<file path="src/rtl/ulpi_pkg.sv">
// rtl/ulpi_pkg.sv - shared constants, state encoding and request record for the ULPI link sequencer
package ulpi_pkg;

    localparam logic [1:0] TXCMD_REGW = 2'b10;
    localparam logic [1:0] TXCMD_REGR = 2'b11;

    localparam logic [3:0] ST_IDLE    = 4'd0;
    localparam logic [3:0] ST_TXCMD   = 4'd1;
    localparam logic [3:0] ST_WDATA   = 4'd2;
    localparam logic [3:0] ST_STP     = 4'd3;
    localparam logic [3:0] ST_RD_TA1  = 4'd4;
    localparam logic [3:0] ST_RD_DATA = 4'd5;
    localparam logic [3:0] ST_RD_TA2  = 4'd6;
    localparam logic [3:0] ST_ABORT   = 4'd7;
    localparam logic [3:0] ST_DONE    = 4'd8;

    // USB3300 immediate register map
    localparam logic [5:0] REG_VID_LOW   = 6'h00;
    localparam logic [5:0] REG_FUNC_CTRL = 6'h04;
    localparam logic [5:0] REG_IFC_CTRL  = 6'h07;
    localparam logic [5:0] REG_OTG_CTRL  = 6'h0A;
    localparam logic [5:0] REG_DEBUG     = 6'h15;
    localparam logic [5:0] REG_SCRATCH   = 6'h16;

    typedef struct packed {
        logic       sel;
        logic       we;
        logic [5:0] addr;
        logic [7:0] wdata;
    } ulpi_req_t;

    function automatic logic [7:0] txcmd_byte(input logic we, input logic [5:0] addr);
        return {(we ? TXCMD_REGW : TXCMD_REGR), addr};
    endfunction

endpackage

</file>
<file path="src/rtl/ulpi_link_ctrl_if.sv">
// rtl/ulpi_link_ctrl_if.sv - ULPI pad bundle and register-requester port bundle
interface ulpi_bus_if;
    logic       dir;
    logic       nxt;
    logic [7:0] din;
    logic [7:0] dout;
    logic       oe;
    logic       stp;

    modport master (input dir, nxt, din, output dout, oe, stp);
    modport slave  (output dir, nxt, din, input dout, oe, stp);
endinterface

interface ulpi_reg_if;
    logic       req;
    logic       we;
    logic [5:0] addr;
    logic [7:0] wdata;
    logic       done;
    logic       err;
    logic [7:0] rdata;

    modport master (output req, we, addr, wdata, input done, err, rdata);
    modport slave  (input req, we, addr, wdata, output done, err, rdata);
endinterface

</file>
<file path="src/rtl/ulpi_rr_arb.sv">
// rtl/ulpi_rr_arb.sv - two-port round-robin grant; pointer moves past the port that just completed
module ulpi_rr_arb (
    input  logic clk,
    input  logic rst,
    input  logic req_a,
    input  logic req_b,
    input  logic en,
    input  logic done,
    input  logic done_sel,
    output logic gnt,
    output logic gnt_sel
);

    logic ptr_q, ptr_d;

    always_comb begin
        gnt     = en && (req_a || req_b);
        gnt_sel = (req_a && req_b) ? ptr_q : req_b;
        ptr_d   = done ? ~done_sel : ptr_q;
    end

    always_ff @(posedge clk or posedge rst) begin
        if (rst) ptr_q <= 1'b0;
        else     ptr_q <= ptr_d;
    end

endmodule

</file>
<file path="src/rtl/ulpi_link_ctrl.sv">
// rtl/ulpi_link_ctrl.sv - single-owner ULPI sequencer: arbitrated register access plus RX CMD/data capture
module ulpi_link_ctrl
    import ulpi_pkg::*;
#(
    parameter int unsigned NXT_TIMEOUT = 255,
    parameter int unsigned MAX_RETRY   = 3
) (
    input  logic        clk,
    input  logic        rst,
    ulpi_bus_if.master  ulpi,
    ulpi_reg_if.slave   port_a,
    ulpi_reg_if.slave   port_b,
    output logic [7:0]  rx_cmd,
    output logic        rx_cmd_vld,
    output logic [7:0]  rx_data,
    output logic        rx_data_vld,
    output logic        busy
);

    localparam logic [7:0] TMO_LAST  = 8'(NXT_TIMEOUT - 1);
    localparam logic [1:0] RETRY_MAX = 2'(MAX_RETRY);

    logic [3:0] state_q, state_d;
    logic       dir_q, dir_d;
    ulpi_req_t  req_q, req_d;
    logic [7:0] tmo_q, tmo_d;
    logic [1:0] retry_q, retry_d;
    logic       err_q, err_d;
    logic [7:0] rdata_q, rdata_d;
    logic [7:0] rx_cmd_q, rx_cmd_d, rx_data_q, rx_data_d;
    logic       rx_cmd_vld_q, rx_cmd_vld_d, rx_data_vld_q, rx_data_vld_d;

    logic       bus_idle, rx_phase, gnt, gnt_sel, done_st;
    logic [7:0] dout_c;

    assign bus_idle = !ulpi.dir && !dir_q;
    // In RD_DATA the PHY is returning the register value, not an RX stream byte
    assign rx_phase = ulpi.dir && dir_q && (state_q != ST_RD_DATA);
    assign done_st  = (state_q == ST_DONE);

    ulpi_rr_arb u_arb (
        .clk      (clk),
        .rst      (rst),
        .req_a    (port_a.req),
        .req_b    (port_b.req),
        .en       ((state_q == ST_IDLE) && bus_idle),
        .done     (done_st),
        .done_sel (req_q.sel),
        .gnt      (gnt),
        .gnt_sel  (gnt_sel)
    );

    always_comb begin
        state_d       = state_q;
        dir_d         = ulpi.dir;
        req_d         = req_q;
        tmo_d         = tmo_q;
        retry_d       = retry_q;
        err_d         = err_q;
        rdata_d       = rdata_q;
        rx_cmd_d      = rx_cmd_q;
        rx_cmd_vld_d  = 1'b0;
        rx_data_d     = rx_data_q;
        rx_data_vld_d = 1'b0;

        if (rx_phase) begin
            if (ulpi.nxt) begin
                rx_data_d     = ulpi.din;
                rx_data_vld_d = 1'b1;
            end else begin
                rx_cmd_d     = ulpi.din;
                rx_cmd_vld_d = 1'b1;
            end
        end

        case (state_q)
            ST_IDLE: begin
                if (gnt) begin
                    req_d.sel   = gnt_sel;
                    req_d.we    = gnt_sel ? port_b.we    : port_a.we;
                    req_d.addr  = gnt_sel ? port_b.addr  : port_a.addr;
                    req_d.wdata = gnt_sel ? port_b.wdata : port_a.wdata;
                    err_d       = 1'b0;
                    rdata_d     = 8'h00;
                    tmo_d       = 8'h00;
                    state_d     = ST_TXCMD;
                end
            end
            ST_TXCMD: begin
                tmo_d = tmo_q + 8'd1;
                // A read accepted in the same cycle dir rises is the normal turnaround
                if (ulpi.nxt && !(req_q.we && ulpi.dir))
                    state_d = req_q.we ? ST_WDATA : ST_RD_TA1;
                else if (ulpi.dir || (tmo_q == TMO_LAST))
                    state_d = ST_ABORT;
            end
            ST_WDATA: begin
                if (ulpi.dir)      state_d = ST_ABORT;
                else if (ulpi.nxt) state_d = ST_STP;
            end
            ST_STP: state_d = ST_DONE;
            ST_RD_TA1: begin
                if (dir_q && ulpi.nxt) state_d = ST_ABORT;
                else                   state_d = ST_RD_DATA;
            end
            ST_RD_DATA: begin
                rdata_d = ulpi.din;
                state_d = ST_RD_TA2;
            end
            ST_RD_TA2: begin
                if (!ulpi.dir) state_d = ST_DONE;
            end
            ST_ABORT: begin
                if (retry_q == RETRY_MAX) begin
                    err_d   = 1'b1;
                    state_d = ST_DONE;
                end else if (bus_idle) begin
                    retry_d = retry_q + 2'd1;
                    tmo_d   = 8'h00;
                    state_d = ST_TXCMD;
                end
            end
            ST_DONE: begin
                retry_d = 2'd0;
                state_d = ST_IDLE;
            end
            default: state_d = ST_IDLE;
        endcase
    end

    always_ff @(posedge clk or posedge rst) begin
        if (rst) begin
            state_q       <= ST_IDLE;
            dir_q         <= 1'b0;
            req_q         <= '0;
            tmo_q         <= 8'h00;
            retry_q       <= 2'd0;
            err_q         <= 1'b0;
            rdata_q       <= 8'h00;
            rx_cmd_q      <= 8'h00;
            rx_cmd_vld_q  <= 1'b0;
            rx_data_q     <= 8'h00;
            rx_data_vld_q <= 1'b0;
        end else begin
            state_q       <= state_d;
            dir_q         <= dir_d;
            req_q         <= req_d;
            tmo_q         <= tmo_d;
            retry_q       <= retry_d;
            err_q         <= err_d;
            rdata_q       <= rdata_d;
            rx_cmd_q      <= rx_cmd_d;
            rx_cmd_vld_q  <= rx_cmd_vld_d;
            rx_data_q     <= rx_data_d;
            rx_data_vld_q <= rx_data_vld_d;
        end
    end

    always_comb begin
        dout_c = 8'h00;
        case (state_q)
            ST_TXCMD: dout_c = txcmd_byte(req_q.we, req_q.addr);
            ST_WDATA: dout_c = req_q.wdata;
            default:  dout_c = 8'h00;
        endcase
    end

    assign ulpi.dout = dout_c;
    assign ulpi.oe   = ((state_q == ST_TXCMD) || (state_q == ST_WDATA) || (state_q == ST_STP)) && bus_idle;
    assign ulpi.stp  = (state_q == ST_STP);

    assign port_a.done  = done_st && !req_q.sel;
    assign port_a.err   = done_st && !req_q.sel && err_q;
    assign port_a.rdata = (done_st && !req_q.sel) ? rdata_q : 8'h00;
    assign port_b.done  = done_st && req_q.sel;
    assign port_b.err   = done_st && req_q.sel && err_q;
    assign port_b.rdata = (done_st && req_q.sel) ? rdata_q : 8'h00;

    assign rx_cmd      = rx_cmd_q;
    assign rx_cmd_vld  = rx_cmd_vld_q;
    assign rx_data     = rx_data_q;
    assign rx_data_vld = rx_data_vld_q;
    assign busy        = (state_q != ST_IDLE);

endmodule

</file>
<file path="src/flat_wrapper.sv">
// flat-port wrapper written by rule: the top's interface ports become plain ports
module ulpi_link_ctrl_flat import ulpi_pkg::*;
#(
    parameter int unsigned NXT_TIMEOUT = 255,
    parameter int unsigned MAX_RETRY   = 3
)
  (clk, rst, rx_cmd, rx_cmd_vld, rx_data, rx_data_vld, busy, ulpi_dir, ulpi_nxt, ulpi_din, ulpi_dout, ulpi_oe, ulpi_stp, port_a_req, port_a_we, port_a_addr, port_a_wdata, port_a_done, port_a_err, port_a_rdata, port_b_req, port_b_we, port_b_addr, port_b_wdata, port_b_done, port_b_err, port_b_rdata);
  ulpi_bus_if ulpi_i ();
  ulpi_reg_if port_a_i ();
  ulpi_reg_if port_b_i ();
  input  logic clk;
  input  logic rst;
  output logic [7:0] rx_cmd;
  output logic rx_cmd_vld;
  output logic [7:0] rx_data;
  output logic rx_data_vld;
  output logic busy;
  input wire logic [$bits(ulpi_i.dir)-1:0] ulpi_dir;
  input wire logic [$bits(ulpi_i.nxt)-1:0] ulpi_nxt;
  input wire logic [$bits(ulpi_i.din)-1:0] ulpi_din;
  output wire logic [$bits(ulpi_i.dout)-1:0] ulpi_dout;
  output wire logic [$bits(ulpi_i.oe)-1:0] ulpi_oe;
  output wire logic [$bits(ulpi_i.stp)-1:0] ulpi_stp;
  input wire logic [$bits(port_a_i.req)-1:0] port_a_req;
  input wire logic [$bits(port_a_i.we)-1:0] port_a_we;
  input wire logic [$bits(port_a_i.addr)-1:0] port_a_addr;
  input wire logic [$bits(port_a_i.wdata)-1:0] port_a_wdata;
  output wire logic [$bits(port_a_i.done)-1:0] port_a_done;
  output wire logic [$bits(port_a_i.err)-1:0] port_a_err;
  output wire logic [$bits(port_a_i.rdata)-1:0] port_a_rdata;
  input wire logic [$bits(port_b_i.req)-1:0] port_b_req;
  input wire logic [$bits(port_b_i.we)-1:0] port_b_we;
  input wire logic [$bits(port_b_i.addr)-1:0] port_b_addr;
  input wire logic [$bits(port_b_i.wdata)-1:0] port_b_wdata;
  output wire logic [$bits(port_b_i.done)-1:0] port_b_done;
  output wire logic [$bits(port_b_i.err)-1:0] port_b_err;
  output wire logic [$bits(port_b_i.rdata)-1:0] port_b_rdata;
  assign ulpi_i.dir = ulpi_dir;
  assign ulpi_i.nxt = ulpi_nxt;
  assign ulpi_i.din = ulpi_din;
  assign ulpi_dout = ulpi_i.dout;
  assign ulpi_oe = ulpi_i.oe;
  assign ulpi_stp = ulpi_i.stp;
  assign port_a_i.req = port_a_req;
  assign port_a_i.we = port_a_we;
  assign port_a_i.addr = port_a_addr;
  assign port_a_i.wdata = port_a_wdata;
  assign port_a_done = port_a_i.done;
  assign port_a_err = port_a_i.err;
  assign port_a_rdata = port_a_i.rdata;
  assign port_b_i.req = port_b_req;
  assign port_b_i.we = port_b_we;
  assign port_b_i.addr = port_b_addr;
  assign port_b_i.wdata = port_b_wdata;
  assign port_b_done = port_b_i.done;
  assign port_b_err = port_b_i.err;
  assign port_b_rdata = port_b_i.rdata;
  ulpi_link_ctrl #(.NXT_TIMEOUT(NXT_TIMEOUT), .MAX_RETRY(MAX_RETRY)) u_core (.clk(clk), .rst(rst), .ulpi(ulpi_i), .port_a(port_a_i), .port_b(port_b_i), .rx_cmd(rx_cmd), .rx_cmd_vld(rx_cmd_vld), .rx_data(rx_data), .rx_data_vld(rx_data_vld), .busy(busy));
endmodule
</file>
<file path="config.mk">
export PLATFORM = ihp-sg13g2
export DESIGN_NAME = ulpi_link_ctrl_flat
export DESIGN_NICKNAME = d
export VERILOG_FILES = /design/src/rtl/ulpi_pkg.sv /design/src/rtl/ulpi_link_ctrl_if.sv /design/src/rtl/ulpi_rr_arb.sv /design/src/rtl/ulpi_link_ctrl.sv /design/src/flat_wrapper.sv
export SDC_FILE = /design/constraint.sdc
export NUM_CORES = 1
export LEC_CHECK = 0
export ABC_CLOCK_PERIOD_IN_PS = 1300
export BUFFER_PORTS_ARGS = -buffer_cell sg13g2_buf_2
export CAP_MARGIN = 5
export CORE_MARGIN = 30
export CORE_UTILIZATION = 49
export CTS_BUF_LIST = sg13g2_buf_2 sg13g2_buf_4 sg13g2_buf_8
export CTS_CLUSTER_DIAMETER = 30
export DETAILED_ROUTE_END_ITERATION = 8
export PLACE_DENSITY = 0.79
export SLEW_MARGIN = 20
export SYNTH_ARGS = -nofsm -noshare
export SYNTH_HDL_FRONTEND = slang
export SYNTH_SLANG_ARGS = --single-unit
</file>
<file path="constraint.sdc">
create_clock -name clk -period 1.3 [get_ports clk]
set_input_delay 0.195 -clock clk [delete_from_list [all_inputs] [get_ports clk]]
set_output_delay 0.195 -clock clk [all_outputs]
set_load 0.05 [all_outputs]
</file>
# Word level (Yosys, flattened, before mapping)
# Cells that the tools add are included.
[totals]
register_bits = 59
wordCells = 108
output_inout_bits = 49
[op_classes]
muxes = 34
n_addsub = 2
bitwise = 2
n_eq_ne = 19
reduce_logical = 36
[op_table]
columns = ["cell", "n"]
rows = [
  ["8-bit 2-to-1 mux", 6],
  ["4-bit 2-to-1 mux", 8],
  ["4-bit one-hot mux with 8 select lines", 1],
  ["8-bit one-hot mux with 2 select lines", 2],
  ["8-bit one-hot mux with 3 select lines", 1],
  ["4-bit by 3-bit equality test with 1-bit output (second input constant)", 4],
  ["1-bit logical AND", 14],
  ["1-bit 2-to-1 mux", 9],
  ["8-bit by 1-bit adder with 8-bit output (second input constant)", 1],
  ["4-bit by 2-bit equality test with 1-bit output (second input constant)", 2],
  ["8-bit equality test (second input constant)", 1],
  ["2-bit AND reduction", 4],
  ["2-bit 2-to-1 mux", 3],
  ["6-bit 2-to-1 mux", 1],
  ["2-bit by 1-bit != test with 1-bit output (second input constant)", 3],
  ["3-bit by 1-bit != test with 1-bit output (second input constant)", 2],
  ["3-bit AND reduction", 2],
  ["2-bit nonzero test", 3],
  ["5-bit AND reduction", 1],
  ["4-bit by 1-bit equality test with 1-bit output (second input constant)", 1],
  ["4-bit equality test (second input constant)", 1],
  ["1-bit zero test", 4],
  ["4-bit zero test", 1],
  ["1-bit logical OR", 4],
  ["12 further kinds", 14],
]

# Longest topological paths before layout
# Gate-level depths: netlist (run 1).
[logic_depth]
depth_word = 6
mapped_depth = 8
mapped_depth_nobuf = 5

# Cells and area by module
# Synthesis (run 1) repeated with hierarchy kept, for this count alone.
[unflattened]
cells_unflattened = 344
hier_area_um2 = 5544.5
[by_module_without_submodules]
columns = ["mod", "cells_per_inst", "n_inst", "seq_area_each_um2", "area_per_inst_um2"]
rows = [
  ["ulpi_link_ctrl", 336, 1, 2841.4, 5441.1],
  ["ulpi_rr_arb", 8, 1, 49.0, 103.4],
]

# Worst setup path before layout (run 1)
# Ideal clock, no wire load.
[synth_timing]
kind = "reg-to-output"
startpoint = "register u_core.state_q[2]"
endpoint = "output port_a_err"
t_required_ns = 1.105
stages_incl_launch_ff = 7
n_path_buf = 2
t_arrival_ns = 1.080
slack_ns = 0.025
cell_sequence = "dfrbpq_1 buf_2 inv_1 nand3_1 nor2_1 buf_1 and2_1"
[synth_via]
elab_chain_cells = 3
[synth_rtl]
columns = ["item", "line_no", "text"]
rows = [
  ["from (decl)", "ulpi_link_ctrl.sv:23", "logic [3:0] state_q, state_d;"],
  ["from (signal assigned)", "ulpi_link_ctrl.sv:145", "state_q <= state_d;"],
  ["4-bit equality test", "ulpi_link_ctrl.sv:39", "assign done_st = (state_q == ST_DONE);"],
  ["1-bit logical AND", "-", ""],
  ["via port_a_done", "flat_wrapper.sv:28", "output wire logic [$bits(port_a_i.done)-1:0] port_a_done;"],
  ["1-bit logical AND", "ulpi_link_ctrl.sv:173", "assign port_a.err = done_st && !req_q.sel && err_q;"],
  ["to (decl)", "flat_wrapper.sv:29", "output wire logic [$bits(port_a_i.err)-1:0] port_a_err;"],
]
# The timed path passes the listed nets, and every way through them passes these cells.

# Final worst setup path (run 1)
[layout_timing]
startpoint = "register u_core.state_q[0]"
endpoint = "output port_a_rdata[7]"
[layout_via]
elab_chain_cells = 3
[layout_rtl]
columns = ["item", "line_no", "text"]
rows = [
  ["4-bit equality test", "ulpi_link_ctrl.sv:39", ""],
  ["1-bit logical AND", "ulpi_link_ctrl.sv:174", "assign port_a.rdata = (done_st && !req_q.sel) ? rdata_q : 8'h00;"],
  ["8-bit 2-to-1 mux", "ulpi_link_ctrl.sv:174", ""],
  ["to (decl)", "flat_wrapper.sv:30", "output wire logic [$bits(port_a_i.rdata)-1:0] port_a_rdata;"],
]
# No other way between the ends.

==> metrics.txt, run 1 <==
# TYPE chip_impl_metric gauge
chip_impl_metric{name="maximum_number_of_pins_on_one_net_before_global_route_repair",unit=""} 17
chip_impl_metric{name="final_count_of_pins_violating_max_slew",unit=""} 0
chip_impl_metric{name="initial_cell_density_of_the_core",unit=""} 0.511
chip_impl_metric{name="row_count",unit=""} 27
chip_impl_metric{name="final_layout_size_suffix_gt1_frac",unit=""} 0.358
chip_impl_metric{name="path_buf_inv",unit=""} 3
chip_impl_metric{name="post_dp_cell_area",unit="µm²"} 6440
chip_impl_metric{name="final_setup_viols",unit=""} 43
chip_impl_metric{name="antenna_left",unit=""} 0
chip_impl_metric{name="clock_tree.htree_level_count",unit=""} 4
chip_impl_metric{name="reg2reg_setup_slack",unit="ns"} -0.08
chip_impl_info{name="path_type_of_the_worst_min_delay_path",value="in2reg"} 1
chip_impl_metric{name="post-route-drc-count",unit=""} 0
chip_impl_metric{name="post-route-worst-setup-slack",unit="ns"} -0.232
chip_impl_metric{name="fin_nets",unit=""} 530
chip_impl_metric{name="worst_setup_hold_path_clk_slew",unit="ns"} 0.03
chip_impl_metric{name="worst_ir_drop_vdd",unit="mV"} 12.2
chip_impl_metric{name="mapped_nets",unit=""} 354
chip_impl_metric{name="slew_margin_rel",unit=""} 0.889
chip_impl_info{name="failed_checks",value="max-fanout violations, negative setup slack"} 1
chip_impl_metric{name="grt_overflow",unit=""} 0
chip_impl_metric{name="clock-sinks",unit=""} 59
chip_impl_metric{name="grt_util_metal4",unit=""} 0.0113
chip_impl_metric{name="synth-seq-cells",unit=""} 59
chip_impl_metric{name="tapCellCount",unit=""} 0
chip_impl_metric{name="cellPowerDensity",unit="nW/µm²"} 1100
chip_impl_metric{name="post_synth_inst_count",unit=""} 310
chip_impl_metric{name="ys_warn_count",unit=""} 1
chip_impl_metric{name="syn_area_per_cell",unit="µm²"} 17.7
chip_impl_metric{name="gp_congestion",unit=""} 0.528
chip_impl_info{name="run_status",value="finished, violations left"} 1
chip_impl_metric{name="use_metal3",unit=""} 0.0949
chip_impl_info{name="cts_tree",value="built"} 1
chip_impl_metric{name="fillCellCount",unit=""} 395
chip_impl_metric{name="vias_per_cell",unit=""} 6.47
chip_impl_info{name="setup.worst_path.class",value="reg2out"} 1
chip_impl_metric{name="worstMarginPinSlew",unit="ns"} 0.279
chip_impl_info{name="end_kind",value="primary output"} 1
chip_impl_metric{name="firstDrtPassIters",unit=""} 4
chip_impl_metric{name="finish.instance_area",unit="µm²"} 7940
chip_impl_metric{name="routed_wl",unit="µm"} 16200
chip_impl_metric{name="port_buffers",unit=""} 92
chip_impl_metric{name="grt_first_pass_wirelength",unit="µm"} 21800
chip_impl_metric{name="worst_path_largest_cell_delay",unit="ns"} 0.22
chip_impl_metric{name="ys_seq_area_frac",unit=""} 0.527
chip_impl_metric{name="routed_wire_length_per_instance",unit="µm"} 33.0
chip_impl_metric{name="fp.dieArea",unit="µm²"} 27500
chip_impl_metric{name="fmaxAchievable",unit="GHz"} 0.653
chip_impl_metric{name="grt_antenna_before_repair",unit=""} 0
chip_impl_metric{name="p_r_area_growth_vs_syn",unit="%"} 44.7
chip_impl_metric{name="number_of_max_fanout_violations_in_the_final_report",unit=""} 1
chip_impl_metric{name="die_x",unit="µm"} 166
chip_impl_metric{name="diodes",unit=""} 0
chip_impl_info{name="critPathTopFamily",value="simple AND/OR/NAND/NOR gates"} 1
chip_impl_metric{name="num_vias",unit=""} 3164
chip_impl_info{name="grt_setup_unrepaired",value="yes"} 1
chip_impl_metric{name="period_needed",unit="ns"} 1.53
chip_impl_metric{name="place.detailed.instances",unit=""} 424
chip_impl_metric{name="chipHeight",unit="µm"} 166
chip_impl_metric{name="syn-cell-area",unit="µm²"} 5480
chip_impl_metric{name="crit_fanout",unit=""} 8
chip_impl_metric{name="placeableCoreArea",unit="µm²"} 10700
chip_impl_metric{name="ios",unit=""} 93
chip_impl_metric{name="global_route.usage.metal2",unit=""} 0.192
chip_impl_metric{name="timing_hold_violations_final",unit=""} 0
chip_impl_info{name="crit_path_start_kind",value="flop"} 1
chip_impl_metric{name="final_cell_count_no_fill",unit=""} 489
chip_impl_info{name="critPathSlowestCell",value="sg13g2_dfrbpq_2"} 1
chip_impl_info{name="grt-busiest-layer",value="Metal2"} 1
chip_impl_metric{name="post-dp-hpwl",unit="µm"} 10100
chip_impl_metric{name="crit_arrival",unit="ns"} 1.34
chip_impl_metric{name="critical_path_data_required_time",unit="ns"} 1.11
chip_impl_info{name="cells_along_the_critical_path",value="nor2_2 -> nand3_1 -> buf_2 -> nor2_2 -> buf_8 -> and2_2 -> buf_8"} 1
chip_impl_metric{name="globalRouteTotalUtil",unit=""} 0.0715
chip_impl_metric{name="p_leak",unit="nW"} 267
chip_impl_metric{name="detail_route.iter0.violations",unit=""} 231
chip_impl_metric{name="final.period_utilization",unit=""} 1.18
chip_impl_metric{name="netlist-cell-type-count",unit=""} 27
chip_impl_metric{name="first_global_vias",unit=""} 2973
chip_impl_metric{name="clockBufferDepth",unit=""} 2
chip_impl_metric{name="cts_inserted_buffers",unit=""} 17
chip_impl_metric{name="insertion_delay_of_the_later_clocked_pin_in_the_worst_skew_pair",unit="ns"} 0.33
chip_impl_metric{name="skew",unit="ns"} 0.0108
chip_impl_info{name="cts_root_buffer_type",value="sg13g2_buf_4"} 1
chip_impl_metric{name="max_cap_viol_count",unit=""} 0
## flip-flops by register name, summed over array words and instances, names as in the netlist, 2 cells and up
register / flops
u_core.req_q: 16
u_core.rdata_q: 8
u_core.rx_cmd: 8
u_core.rx_data: 8
u_core.tmo_q: 8
u_core.state_q: 4
u_core.retry_q: 2
## cell type report
type | instances | area, µm² | area share
repair buffers | 175 | 2120 | 0.268
flip-flops and latches | 59 | 2900 | 0.365
clock buffers | 17 | 392 | 0.0494
inverters | 29 | 169 | 0.0213
multi-input cells | 204 | 2330 | 0.293
clock inverters | 5 | 27.2 | 0.00343
## cell usage after synthesis (all sizes together)
| library cell | count | area, µm² |
|---|---|---|
| a21o | 3 | 38.1 |
| nor2 | 17 | 123 |
| a21oi | 14 | 127 |
| and4 | 3 | 43.5 |
| buf | 18 | 203 |
| nand3b | 1 | 12.7 |
| nand2b | 4 | 36.3 |
| nor3 | 6 | 61.7 |
| and2 | 24 | 218 |
| or4 | 1 | 16.3 |
| a22oi | 10 | 108 |
| o21ai | 32 | 290 |
| mux2 | 40 | 726 |
| dfrbpq | 59 | 2890 |
| nand3 | 13 | 118 |
| nor4 | 5 | 54.4 |
| or2 | 3 | 27.2 |
| nand4 | 3 | 32.7 |
| nor2b | 5 | 49.0 |
| inv | 29 | 158 |
| nand2 | 20 | 149 |
## logic make-up after synthesis
logic type	synth area share
simple gates	0.172
compound gates	0.103
flops	0.527
buf+inv	0.0659
mux	0.132
## through the flow
stage	util	setup WS [ns]	total power [mW]	hold WS, ns	setup TNS, ns
6_report	0.740	-0.232	8.69	0.0622	-4.70
3_5_place_dp	0.600	-0.00261	6.30	0.283	-0.00321
4_1_cts	0.711	-0.0837	8.19	0.0508	-1.69
3_3_place_gp	0.600	0.0296	6.22	0.272	0
5_1_grt	0.740	-0.306	9.05	0.0345	-8.19
2_1_floorplan	-	0.0252	5.60	0.227	0
## worst register-to-register path: cells and delay by family (launching register included)
family | cells | stage delay (ns)
AOI/OAI and AO/OA | 1 | 0.12
buffers and inverters | 3 | 0.35
DFF | 1 | 0.22
and+or+nand+nor | 4 | 0.55
## power breakdown
| part | total (mW) | internal (mW) | switching (mW) |
|---|---|---|---|
| logic | 3.31 | 1.43 | 1.87 |
| registers | 3.91 | 3.54 | 0.378 |
| clock network | 1.47 | 0.936 | 0.537 |
| total | 8.69 | 5.91 | 2.79 |
## layer usage
layer / wire (µm) / share of wire / vias to the layer above
Metal1: - / - / 1461
Metal2: 8100 / 0.50 / 1465
Metal5: 24 / 0.0015 / -
Metal4: 2140 / 0.13 / 4
Metal3: 5900 / 0.36 / 234
## timing repair
| item | CTS | global route |
|---|---|---|
| hold buffers | 0 | 0 |
| endpoints found under the setup margin | 32 | 76 |
| gates resized for setup | 89 | 37 |
| pin swaps | 16 | 10 |
| setup buffers | 35 | 22 |
## cells in the final DEF (no fill, tap or decap), types with 4 or more instances in the layout
| cell | synthesis | layout |
|---|---|---|
| sg13g2_and2_2 | 0 | 10 |
| sg13g2_dfrbpq_1 | 59 | 55 |
| sg13g2_nor2_2 | 0 | 5 |
| sg13g2_nand2b_1 | 4 | 4 |
| sg13g2_mux2_1 | 40 | 40 |
| sg13g2_and2_1 | 24 | 14 |
| sg13g2_dfrbpq_2 | 0 | 4 |
| sg13g2_buf_2 | 10 | 80 |
| sg13g2_inv_1 | 29 | 30 |
| sg13g2_a22oi_1 | 10 | 10 |
| sg13g2_buf_1 | 3 | 52 |
| sg13g2_nand3_1 | 13 | 13 |
| sg13g2_nand2_1 | 19 | 17 |
| sg13g2_a21oi_1 | 14 | 14 |
| sg13g2_o21ai_1 | 32 | 32 |
| sg13g2_buf_8 | 2 | 53 |
| sg13g2_nor2_1 | 17 | 12 |
| sg13g2_buf_4 | 3 | 5 |
## final timing paths
kind,from,to,depth (start not counted)
setup / recovery,u_core.state_q[0]$_DFFE_PP0P_,port_a_rdata[7],7
hold / removal,ulpi_din[4],u_core.rx_cmd[4]$_DFFE_PP0P_,2
setup reg to reg,u_core.state_q[2]$_DFFE_PP0P_,u_core.state_q[3]$_DFFE_PP0P_,8
hold reg to reg,u_core.rx_data[0]$_DFFE_PP0P_,u_core.rx_data[0]$_DFFE_PP0P_,2
max in group asynchronous,rst,u_core.retry_q[1]$_DFFE_PP0P_,4
min in group asynchronous,rst,u_core.rx_cmd[2]$_DFFE_PP0P_,2
(Power assumes the default switching activity.)
==> inputs of run 2 (changes only) <==
REMOVE_ABC_BUFFERS = 1   (was unset)
TNS_END_PERCENT = 20   (was unset)
==> run 2 against run 1 <==
Against the previous run:
- the flow still finishes with violations (max-fanout violations, negative setup slack)
- power is 2.5% lower
- critical path type unchanged
- count of clock-buffer cells in the layout stayed put
- final cell count fell by 2.2%
- worst setup slack improved by 0.059 ns
- critical path depth unchanged
- core utilization fell by 2.2 points
- sequential cell count is the same
- global-route usage about the same
- clock power barely moved
- first-iteration DRC count increased by 27%
- via count down 3.4%
- die area stayed put
==> metrics.txt, run 2 (synthesized netlist as in run 1, its figures left out) <==
# TYPE chip_impl_metric gauge
chip_impl_metric{name="final_layout_size_suffix_gt1_frac",unit=""} 0.337
chip_impl_metric{name="routed_wire_length_per_instance",unit="µm"} 32.5
chip_impl_metric{name="post-route-drc-count",unit=""} 0
chip_impl_metric{name="post-dp-hpwl",unit="µm"} 10100
chip_impl_info{name="largest-register",value="u_core.req_q"} 1
chip_impl_metric{name="clock-sinks",unit=""} 59
chip_impl_metric{name="placement.setup.worst_slack",unit="ns"} 0.0118
chip_impl_metric{name="fmaxAchievable",unit="GHz"} 0.679
chip_impl_metric{name="crit_fanout",unit=""} 7
chip_impl_metric{name="port_buffers",unit=""} 92
chip_impl_metric{name="maximum_number_of_pins_on_one_net_before_global_route_repair",unit=""} 17
chip_impl_info{name="hold_path_startpoint",value="ulpi_din[1]"} 1
chip_impl_metric{name="initial_cell_density_of_the_core",unit=""} 0.511
chip_impl_metric{name="cellPowerDensity",unit="nW/µm²"} 1100
chip_impl_info{name="setup.worst_path.class",value="reg2out"} 1
chip_impl_info{name="r2r-end",value="u_core.tmo_q[7]$_DFFE_PP0P_"} 1
chip_impl_metric{name="final_cell_count_no_fill",unit=""} 478
chip_impl_metric{name="die_x",unit="µm"} 166
chip_impl_info{name="grt-busiest-layer",value="Metal2"} 1
chip_impl_metric{name="firstDrtPassIters",unit=""} 4
chip_impl_info{name="cts_tree",value="built"} 1
chip_impl_info{name="crit_path_start_kind",value="flop"} 1
chip_impl_info{name="cts_root_buffer_type",value="sg13g2_buf_4"} 1
chip_impl_metric{name="antenna_left",unit=""} 0
chip_impl_metric{name="crit_arrival",unit="ns"} 1.28
chip_impl_metric{name="use_metal3",unit=""} 0.0892
chip_impl_metric{name="first_global_vias",unit=""} 2905
chip_impl_metric{name="row_count",unit=""} 27
chip_impl_metric{name="detail_route.iter0.violations",unit=""} 293
chip_impl_metric{name="gp_congestion",unit=""} 0.523
chip_impl_metric{name="postLayoutCoreUtil",unit=""} 0.718
chip_impl_metric{name="ios",unit=""} 93
chip_impl_info{name="end_kind",value="primary output"} 1
chip_impl_metric{name="insertion_delay_of_the_later_clocked_pin_in_the_worst_skew_pair",unit="ns"} 0.33
chip_impl_metric{name="fin_nets",unit=""} 519
chip_impl_info{name="commonest_cells_after_routing_fill_and_taps_aside",value="80 x sg13g2_buf_2, 55 x sg13g2_dfrbpq_1, 50 x sg13g2_buf_8"} 1
chip_impl_metric{name="num_vias",unit=""} 3056
chip_impl_metric{name="max_cap_viol_count",unit=""} 0
chip_impl_metric{name="post_dp_cell_area",unit="µm²"} 6440
chip_impl_metric{name="tapCellCount",unit=""} 0
chip_impl_metric{name="clockBufferDepth",unit=""} 2
chip_impl_metric{name="globalRouteTotalUtil",unit=""} 0.0712
chip_impl_metric{name="final_count_of_pins_violating_max_slew",unit=""} 0
chip_impl_info{name="grt_setup_unrepaired",value="yes"} 1
chip_impl_metric{name="metal3WireLength",unit="µm"} 5470
chip_impl_metric{name="whs",unit="ns"} 0.0645
chip_impl_metric{name="cts_hold_repair.buffers",unit=""} 0
chip_impl_info{name="failed_checks",value="max-fanout violations, negative setup slack"} 1
chip_impl_metric{name="number_of_max_fanout_violations_in_the_final_report",unit=""} 1
chip_impl_metric{name="drt-metal2-wl",unit="µm"} 8180
chip_impl_metric{name="chipHeight",unit="µm"} 166
chip_impl_metric{name="ff2ff_path_depth",unit=""} 11
chip_impl_metric{name="grt_util_metal4",unit=""} 0.00891
chip_impl_metric{name="fp.dieArea",unit="µm²"} 27500
chip_impl_metric{name="grt_antenna_before_repair",unit=""} 0
chip_impl_metric{name="p_leak",unit="nW"} 274
chip_impl_metric{name="skew",unit="ns"} 0.00445
chip_impl_metric{name="finish.instance_area",unit="µm²"} 7700
chip_impl_metric{name="grt_first_pass_wirelength",unit="µm"} 21700
chip_impl_metric{name="final_setup_viols",unit=""} 41
chip_impl_metric{name="critical_path_data_required_time",unit="ns"} 1.11
chip_impl_metric{name="slew_margin_rel",unit=""} 0.903
chip_impl_metric{name="placeableCoreArea",unit="µm²"} 10700
chip_impl_info{name="path_type_of_the_worst_min_delay_path",value="in2reg"} 1
chip_impl_metric{name="post-route-worst-setup-slack",unit="ns"} -0.173
chip_impl_metric{name="routed_wl",unit="µm"} 15500
chip_impl_metric{name="place.detailed.instances",unit=""} 423
chip_impl_metric{name="final.period_utilization",unit=""} 1.13
chip_impl_info{name="timing.hold.worst_endpoint",value="u_core.rx_cmd[1]$_DFFE_PP0P_"} 1
chip_impl_info{name="worstReg2RegStart",value="u_core.state_q[3]$_DFFE_PP0P_"} 1
chip_impl_metric{name="reg2reg_setup_slack",unit="ns"} -0.05
chip_impl_metric{name="diodes",unit=""} 0
chip_impl_metric{name="global_route.usage.metal2",unit=""} 0.201
chip_impl_metric{name="route.metal4.wl",unit="µm"} 1850
chip_impl_metric{name="clock_tree.htree_level_count",unit=""} 4
chip_impl_metric{name="worstMarginPinSlew",unit="ns"} 0.243
chip_impl_metric{name="vias_per_cell",unit=""} 6.39
chip_impl_metric{name="p_r_area_growth_vs_syn",unit="%"} 40.4
chip_impl_metric{name="worst_setup_hold_path_clk_slew",unit="ns"} 0.03
chip_impl_info{name="layout_commonest_cell",value="sg13g2_buf_2"} 1
chip_impl_metric{name="grt_overflow",unit=""} 0
chip_impl_metric{name="fillCellCount",unit=""} 425
chip_impl_metric{name="min_path_cells",unit=""} 2
chip_impl_metric{name="worst_ir_drop_vdd",unit="mV"} 14.6
chip_impl_metric{name="timing_hold_violations_final",unit=""} 0
chip_impl_metric{name="cts_inserted_buffers",unit=""} 17
chip_impl_metric{name="largest_reg_flops",unit=""} 16
chip_impl_info{name="run_status",value="finished, violations left"} 1
chip_impl_metric{name="period_needed",unit="ns"} 1.47
-- run 2: changes by cell type in the layout (fill, tap and decap cells not counted), moves of 2 or more --
cell           change
sg13g2_nor2_2      -2
sg13g2_nor2_1      +2
sg13g2_buf_8       -3
sg13g2_buf_16      -2
sg13g2_and2_2      -4
sg13g2_and2_1      +4
sg13g2_buf_1       -5
-- run 2: worst max path at each step --
stage | start | end | slack (ns) | depth (start not counted)
floorplan | u_core.state_q[1]$_DFFE_PP0P_ | port_a_err | -0.20 | 4
global placement | u_core.state_q[0]$_DFFE_PP0P_ | ulpi_dout[6] | 0.08 | 7
detailed placement | u_core.state_q[1]$_DFFE_PP0P_ | port_a_rdata[6] | 0.01 | 6
CTS | u_core.state_q[3]$_DFFE_PP0P_ | ulpi_dout[2] | -0.09 | 6
global route | u_core.state_q[3]$_DFFE_PP0P_ | ulpi_dout[0] | -0.22 | 7
finish | u_core.state_q[3]$_DFFE_PP0P_ | port_b_rdata[2] | -0.17 | 7
-- run 2: critical path, stage by stage, from the launching register on --
cell	delay, ns
sg13g2_dfrbpq_2	0.20
sg13g2_buf_1	0.10
sg13g2_inv_4	0.04
sg13g2_nor4_2	0.12
sg13g2_and2_2	0.16
sg13g2_buf_8	0.08
sg13g2_and2_1	0.13
sg13g2_buf_8	0.11
-- run 2: repair_timing --
item	CTS	global route
gates resized for setup	76	28
pin swaps	14	9
endpoints found under the setup margin	29	66
setup buffers	28	11
-- run 2: per-layer routing --
layer,up-vias,share of wire
Metal1,1440,-
Metal2,1411,0.53
Metal3,203,0.35
Metal4,2,0.12
Metal5,-,0.00071
-- run 2: stage by stage --
stage / setup TNS, ns / total power [mW]
finish: -3.97 / 8.47
global route: -6.33 / 8.80
CTS: -2.00 / 8.12
detailed placement: 0 / 6.31
global placement: 0 / 6.23
floorplan: -12.70 / 5.48
-- run 2: layout make-up --
class / count / area (µm²) / area share
clock buffers: 17 / 392 / 0.0509
clock inverters: 5 / 27.2 / 0.00353
inverters: 29 / 167 / 0.0217
multi-input cells: 204 / 2300 / 0.299
flip-flops and latches: 59 / 2900 / 0.376
repair buffers: 164 / 1910 / 0.248
-- run 2: power by group --
| group | switching, mW | total [mW] | internal (mW) |
|---|---|---|---|
| clock | 0.543 | 1.48 | 0.937 |
| sequential | 0.360 | 3.89 | 3.53 |
| combinational | 1.80 | 3.10 | 1.30 |
==> inputs of run 3 (changes only) <==
ABC_AREA = 1   (was unset)
SKIP_LAST_GASP = 1   (was unset)
==> run 3 against run 2 <==
Against the previous run:
- the flow still finishes with violations (max-fanout violations, negative setup slack)
- count of clock-buffer cells in the layout stayed put
- register-to-register slack worse by 0.13 ns
- sequential power down 5%
- hold slack is essentially flat
- clock power hardly changed
- final cell count increased by 14%
- critical endpoint is now u_core.retry_q[1]$_DFFE_PP0P_
- largest power group unchanged
==> metrics.txt, run 3 <==
# TYPE chip_impl_metric gauge
chip_impl_metric{name="ios",unit=""} 93
chip_impl_metric{name="clock_tree.htree_level_count",unit=""} 4
chip_impl_metric{name="initial_cell_density_of_the_core",unit=""} 0.494
chip_impl_metric{name="grt_antenna_before_repair",unit=""} 0
chip_impl_metric{name="maximum_number_of_pins_on_one_net_before_global_route_repair",unit=""} 17
chip_impl_metric{name="final_layout_size_suffix_gt1_frac",unit=""} 0.294
chip_impl_metric{name="antenna_left",unit=""} 0
chip_impl_info{name="end_kind",value="flop"} 1
chip_impl_metric{name="finish.instance_area",unit="µm²"} 7440
chip_impl_info{name="synth_largest_area_cell",value="sg13g2_dfrbpq_1"} 1
chip_impl_info{name="cts_root_buffer_type",value="sg13g2_buf_4"} 1
chip_impl_info{name="grt_setup_unrepaired",value="yes"} 1
chip_impl_metric{name="gp_congestion",unit=""} 0.530
chip_impl_metric{name="post-route-worst-setup-slack",unit="ns"} -0.184
chip_impl_info{name="setup.worst_path.class",value="reg2reg"} 1
chip_impl_metric{name="fp.dieArea",unit="µm²"} 27700
chip_impl_metric{name="largest_reg_flops",unit=""} 16
chip_impl_info{name="cells_along_the_critical_path",value="nor2_2 -> inv_2 -> nor3_2 -> buf_1 -> buf_1 -> buf_1 -> buf_1 -> buf_1 -> buf_1 -> buf_1 -> buf_1 -> buf_1 -> buf_1 -> buf_1 -> buf_1 -> buf_1 -> a21oi_1"} 1
chip_impl_metric{name="syn_area_per_cell",unit="µm²"} 14.5
chip_impl_info{name="yosys-top-cells-area",value="sg13g2_dfrbpq_1 52%, sg13g2_nor2_1 9.0%, sg13g2_a21oi_1 8.8%"} 1
chip_impl_metric{name="fmaxAchievable",unit="GHz"} 0.674
chip_impl_metric{name="crit_fanout",unit=""} 4
chip_impl_info{name="worstReg2RegStart",value="u_core.state_q[1]$_DFFE_PP0P_"} 1
chip_impl_metric{name="die_x",unit="µm"} 166
chip_impl_metric{name="port_buffers",unit=""} 92
chip_impl_metric{name="crit_arrival",unit="ns"} 1.69
chip_impl_info{name="library_cell_with_the_highest_instance_count_after_synthesis",value="sg13g2_nor2_1"} 1
chip_impl_info{name="layout_commonest_cell",value="sg13g2_buf_2"} 1
chip_impl_info{name="timing.critical_path.mode_cell",value="sg13g2_buf_1"} 1
chip_impl_info{name="failed_checks",value="max-fanout violations, negative setup slack"} 1
chip_impl_metric{name="p_r_area_growth_vs_syn",unit="%"} 34.2
chip_impl_metric{name="final.period_utilization",unit=""} 1.14
chip_impl_metric{name="clockBufferDepth",unit=""} 2
chip_impl_metric{name="final_count_of_pins_violating_max_slew",unit=""} 0
chip_impl_metric{name="clock-sinks",unit=""} 59
chip_impl_metric{name="period_needed",unit="ns"} 1.48
chip_impl_metric{name="diodes",unit=""} 0
chip_impl_metric{name="post-dp-hpwl",unit="µm"} 10300
chip_impl_metric{name="chipHeight",unit="µm"} 166
chip_impl_metric{name="num_vias",unit=""} 3011
chip_impl_metric{name="final_setup_viols",unit=""} 31
chip_impl_info{name="largest-register",value="u_core.req_q"} 1
chip_impl_metric{name="row_count",unit=""} 28
chip_impl_metric{name="ys_seq_area_frac",unit=""} 0.521
chip_impl_metric{name="postLayoutCoreUtil",unit=""} 0.663
chip_impl_metric{name="post-synth-top-area-fraction",unit=""} 0.521
chip_impl_metric{name="worstMarginPinSlew",unit="ns"} 0.328
chip_impl_metric{name="setup_total_negative_slack",unit="ns"} -2.84
chip_impl_info{name="path_type_of_the_worst_min_delay_path",value="in2reg"} 1
chip_impl_info{name="critPathSlowestCell",value="sg13g2_dfrbpq_2"} 1
chip_impl_info{name="commonest_cells_after_routing_fill_and_taps_aside",value="77 x sg13g2_buf_2, 59 x sg13g2_inv_1, 57 x sg13g2_dfrbpq_1"} 1
chip_impl_info{name="synth-main-ff-cell",value="sg13g2_dfrbpq_1"} 1
chip_impl_info{name="crit_path_start_kind",value="flop"} 1
chip_impl_metric{name="skew",unit="ns"} 0.00301
chip_impl_metric{name="syn-cell-area",unit="µm²"} 5540
chip_impl_metric{name="synth-seq-cells",unit=""} 59
chip_impl_metric{name="routed_wire_length_per_instance",unit="µm"} 25.3
chip_impl_metric{name="post-route-drc-count",unit=""} 0
chip_impl_metric{name="netlist-cell-type-count",unit=""} 25
chip_impl_metric{name="slew_margin_rel",unit=""} 0.869
chip_impl_metric{name="post_dp_cell_area",unit="µm²"} 6480
chip_impl_metric{name="worst_ir_drop_vdd",unit="mV"} 16.0
chip_impl_metric{name="vias_per_cell",unit=""} 5.53
chip_impl_metric{name="grt_overflow",unit=""} 0
chip_impl_metric{name="ys_warn_count",unit=""} 1
chip_impl_metric{name="placement.setup.worst_slack",unit="ns"} -0.0291
chip_impl_info{name="timing.critical_path.from",value="u_core.state_q[1]$_DFFE_PP0P_"} 1
chip_impl_metric{name="fin_nets",unit=""} 585
chip_impl_metric{name="p_leak",unit="nW"} 292
chip_impl_metric{name="cts_inserted_buffers",unit=""} 17
chip_impl_info{name="hold_path_startpoint",value="ulpi_din[2]"} 1
chip_impl_metric{name="tapCellCount",unit=""} 0
chip_impl_metric{name="worst_path_largest_cell_delay",unit="ns"} 0.20
chip_impl_metric{name="power.total",unit="mW"} 7.71
chip_impl_metric{name="insertion_delay_of_the_later_clocked_pin_in_the_worst_skew_pair",unit="ns"} 0.33
chip_impl_metric{name="routed_wl",unit="µm"} 13800
chip_impl_metric{name="placeableCoreArea",unit="µm²"} 11200
chip_impl_metric{name="max_cap_viol_count",unit=""} 0
chip_impl_metric{name="grt_first_pass_wirelength",unit="µm"} 20700
chip_impl_metric{name="globalRouteTotalUtil",unit=""} 0.0674
chip_impl_info{name="run_status",value="finished, violations left"} 1
chip_impl_metric{name="cellPowerDensity",unit="nW/µm²"} 1040
chip_impl_metric{name="critical_path_data_required_time",unit="ns"} 1.51
chip_impl_metric{name="first_global_vias",unit=""} 2953
chip_impl_info{name="synth_commonest_cells",value="69 x sg13g2_nor2_1, 59 x sg13g2_dfrbpq_1, 57 x sg13g2_inv_1, 54 x sg13g2_a21oi_1, 46 x sg13g2_nand2_1"} 1
chip_impl_metric{name="detail_route.iter0.violations",unit=""} 198
chip_impl_info{name="cts_tree",value="built"} 1
chip_impl_metric{name="post_synth_inst_count",unit=""} 382
chip_impl_metric{name="firstDrtPassIters",unit=""} 7
chip_impl_metric{name="number_of_max_fanout_violations_in_the_final_report",unit=""} 1
chip_impl_metric{name="timing_hold_violations_final",unit=""} 0
chip_impl_metric{name="worst_setup_hold_path_clk_slew",unit="ns"} 0.03
## run 3: cell count changes in the layout (fill, tap and decap cells not counted), sizes merged, moves of 14 or more
cell,before,now
nor2,17,77
a21oi,14,55
mux2,40,0
inv,34,66
nand2,20,48
and2,24,1
buf,181,167
## run 3: power breakdown
group	total [mW]	switching, mW	internal [mW]
registers	3.71	0.273	3.44
logic	2.54	1.71	0.829
clock network	1.47	0.528	0.937
## run 3: worst paths after layout
check / endpoint / cells after the start / slack (ns)
max: u_core.retry_q[1]$_DFFE_PP0P_ / 17 / -0.18
min: u_core.rx_data[2]$_DFFE_PP0P_ / 3 / 0.06
max reg2reg: u_core.retry_q[1]$_DFFE_PP0P_ / 17 / -0.18
min reg2reg: u_core.rdata_q[2]$_DFFE_PP0P_ / 2 / 0.29
max in group asynchronous: u_core.tmo_q[2]$_DFFE_PP0P_ / 4 / 0.73
min in group asynchronous: u_core.rx_data[0]$_DFFE_PP0P_ / 2 / 0.20
## run 3: per-layer routing
layer   track usage  vias to the layer above  routed length [µm]
Metal2        0.191                     1346                8240
Metal4      0.00653                        0                 791
Metal1            -                     1577                   -
Metal3       0.0855                       88                4740
Metal5            0                        -                   0
## run 3: through the flow
stage	std cells	hold slack (ns)
5_1_grt	544	0.0545
3_3_place_gp	501	0.281
4_1_cts	531	0.0522
2_1_floorplan	371	0.227
6_report	544	0.0650
3_5_place_dp	501	0.282
## run 3: kinds of logic (layout without fill, tap and decap cells)
kind of cell	Yosys count	count (layout)	share of synthesized area
xor gates and xnor gates	2	2	0.00524
and+or+nand+nor	167	167	0.243
DFF	59	59	0.521
buffers and inverters	72	234	0.0939
AOI/OAI and AO/OA	82	82	0.136
## run 3: what timing repair did
item / CTS / global route
hold buffers: 1 / 0
setup buffers: 7 / 13
pin swaps: 7 / 5
resized for setup: 69 / 0
endpoints found under the hold margin: 1 / 0
setup endpoints to repair: 29 / 46
## run 3: cell type report
class | count | area [µm²]
inverters | 61 | 348
repair buffers | 151 | 1570
fillers | 559 | 3780
clock inverters | 5 | 27.2
clock buffers | 17 | 392
multi-input cells | 251 | 2210
flip-flops and latches | 59 | 2890
## run 3: worst max-delay path: cells and delay by family (launching register included)
kind                   cells  cell delay, ns
AOI/OAI and AO/OA          1            0.04
buffers and inverters     14            0.96
DFF                        1            0.20
and+or+nand+nor            2            0.18
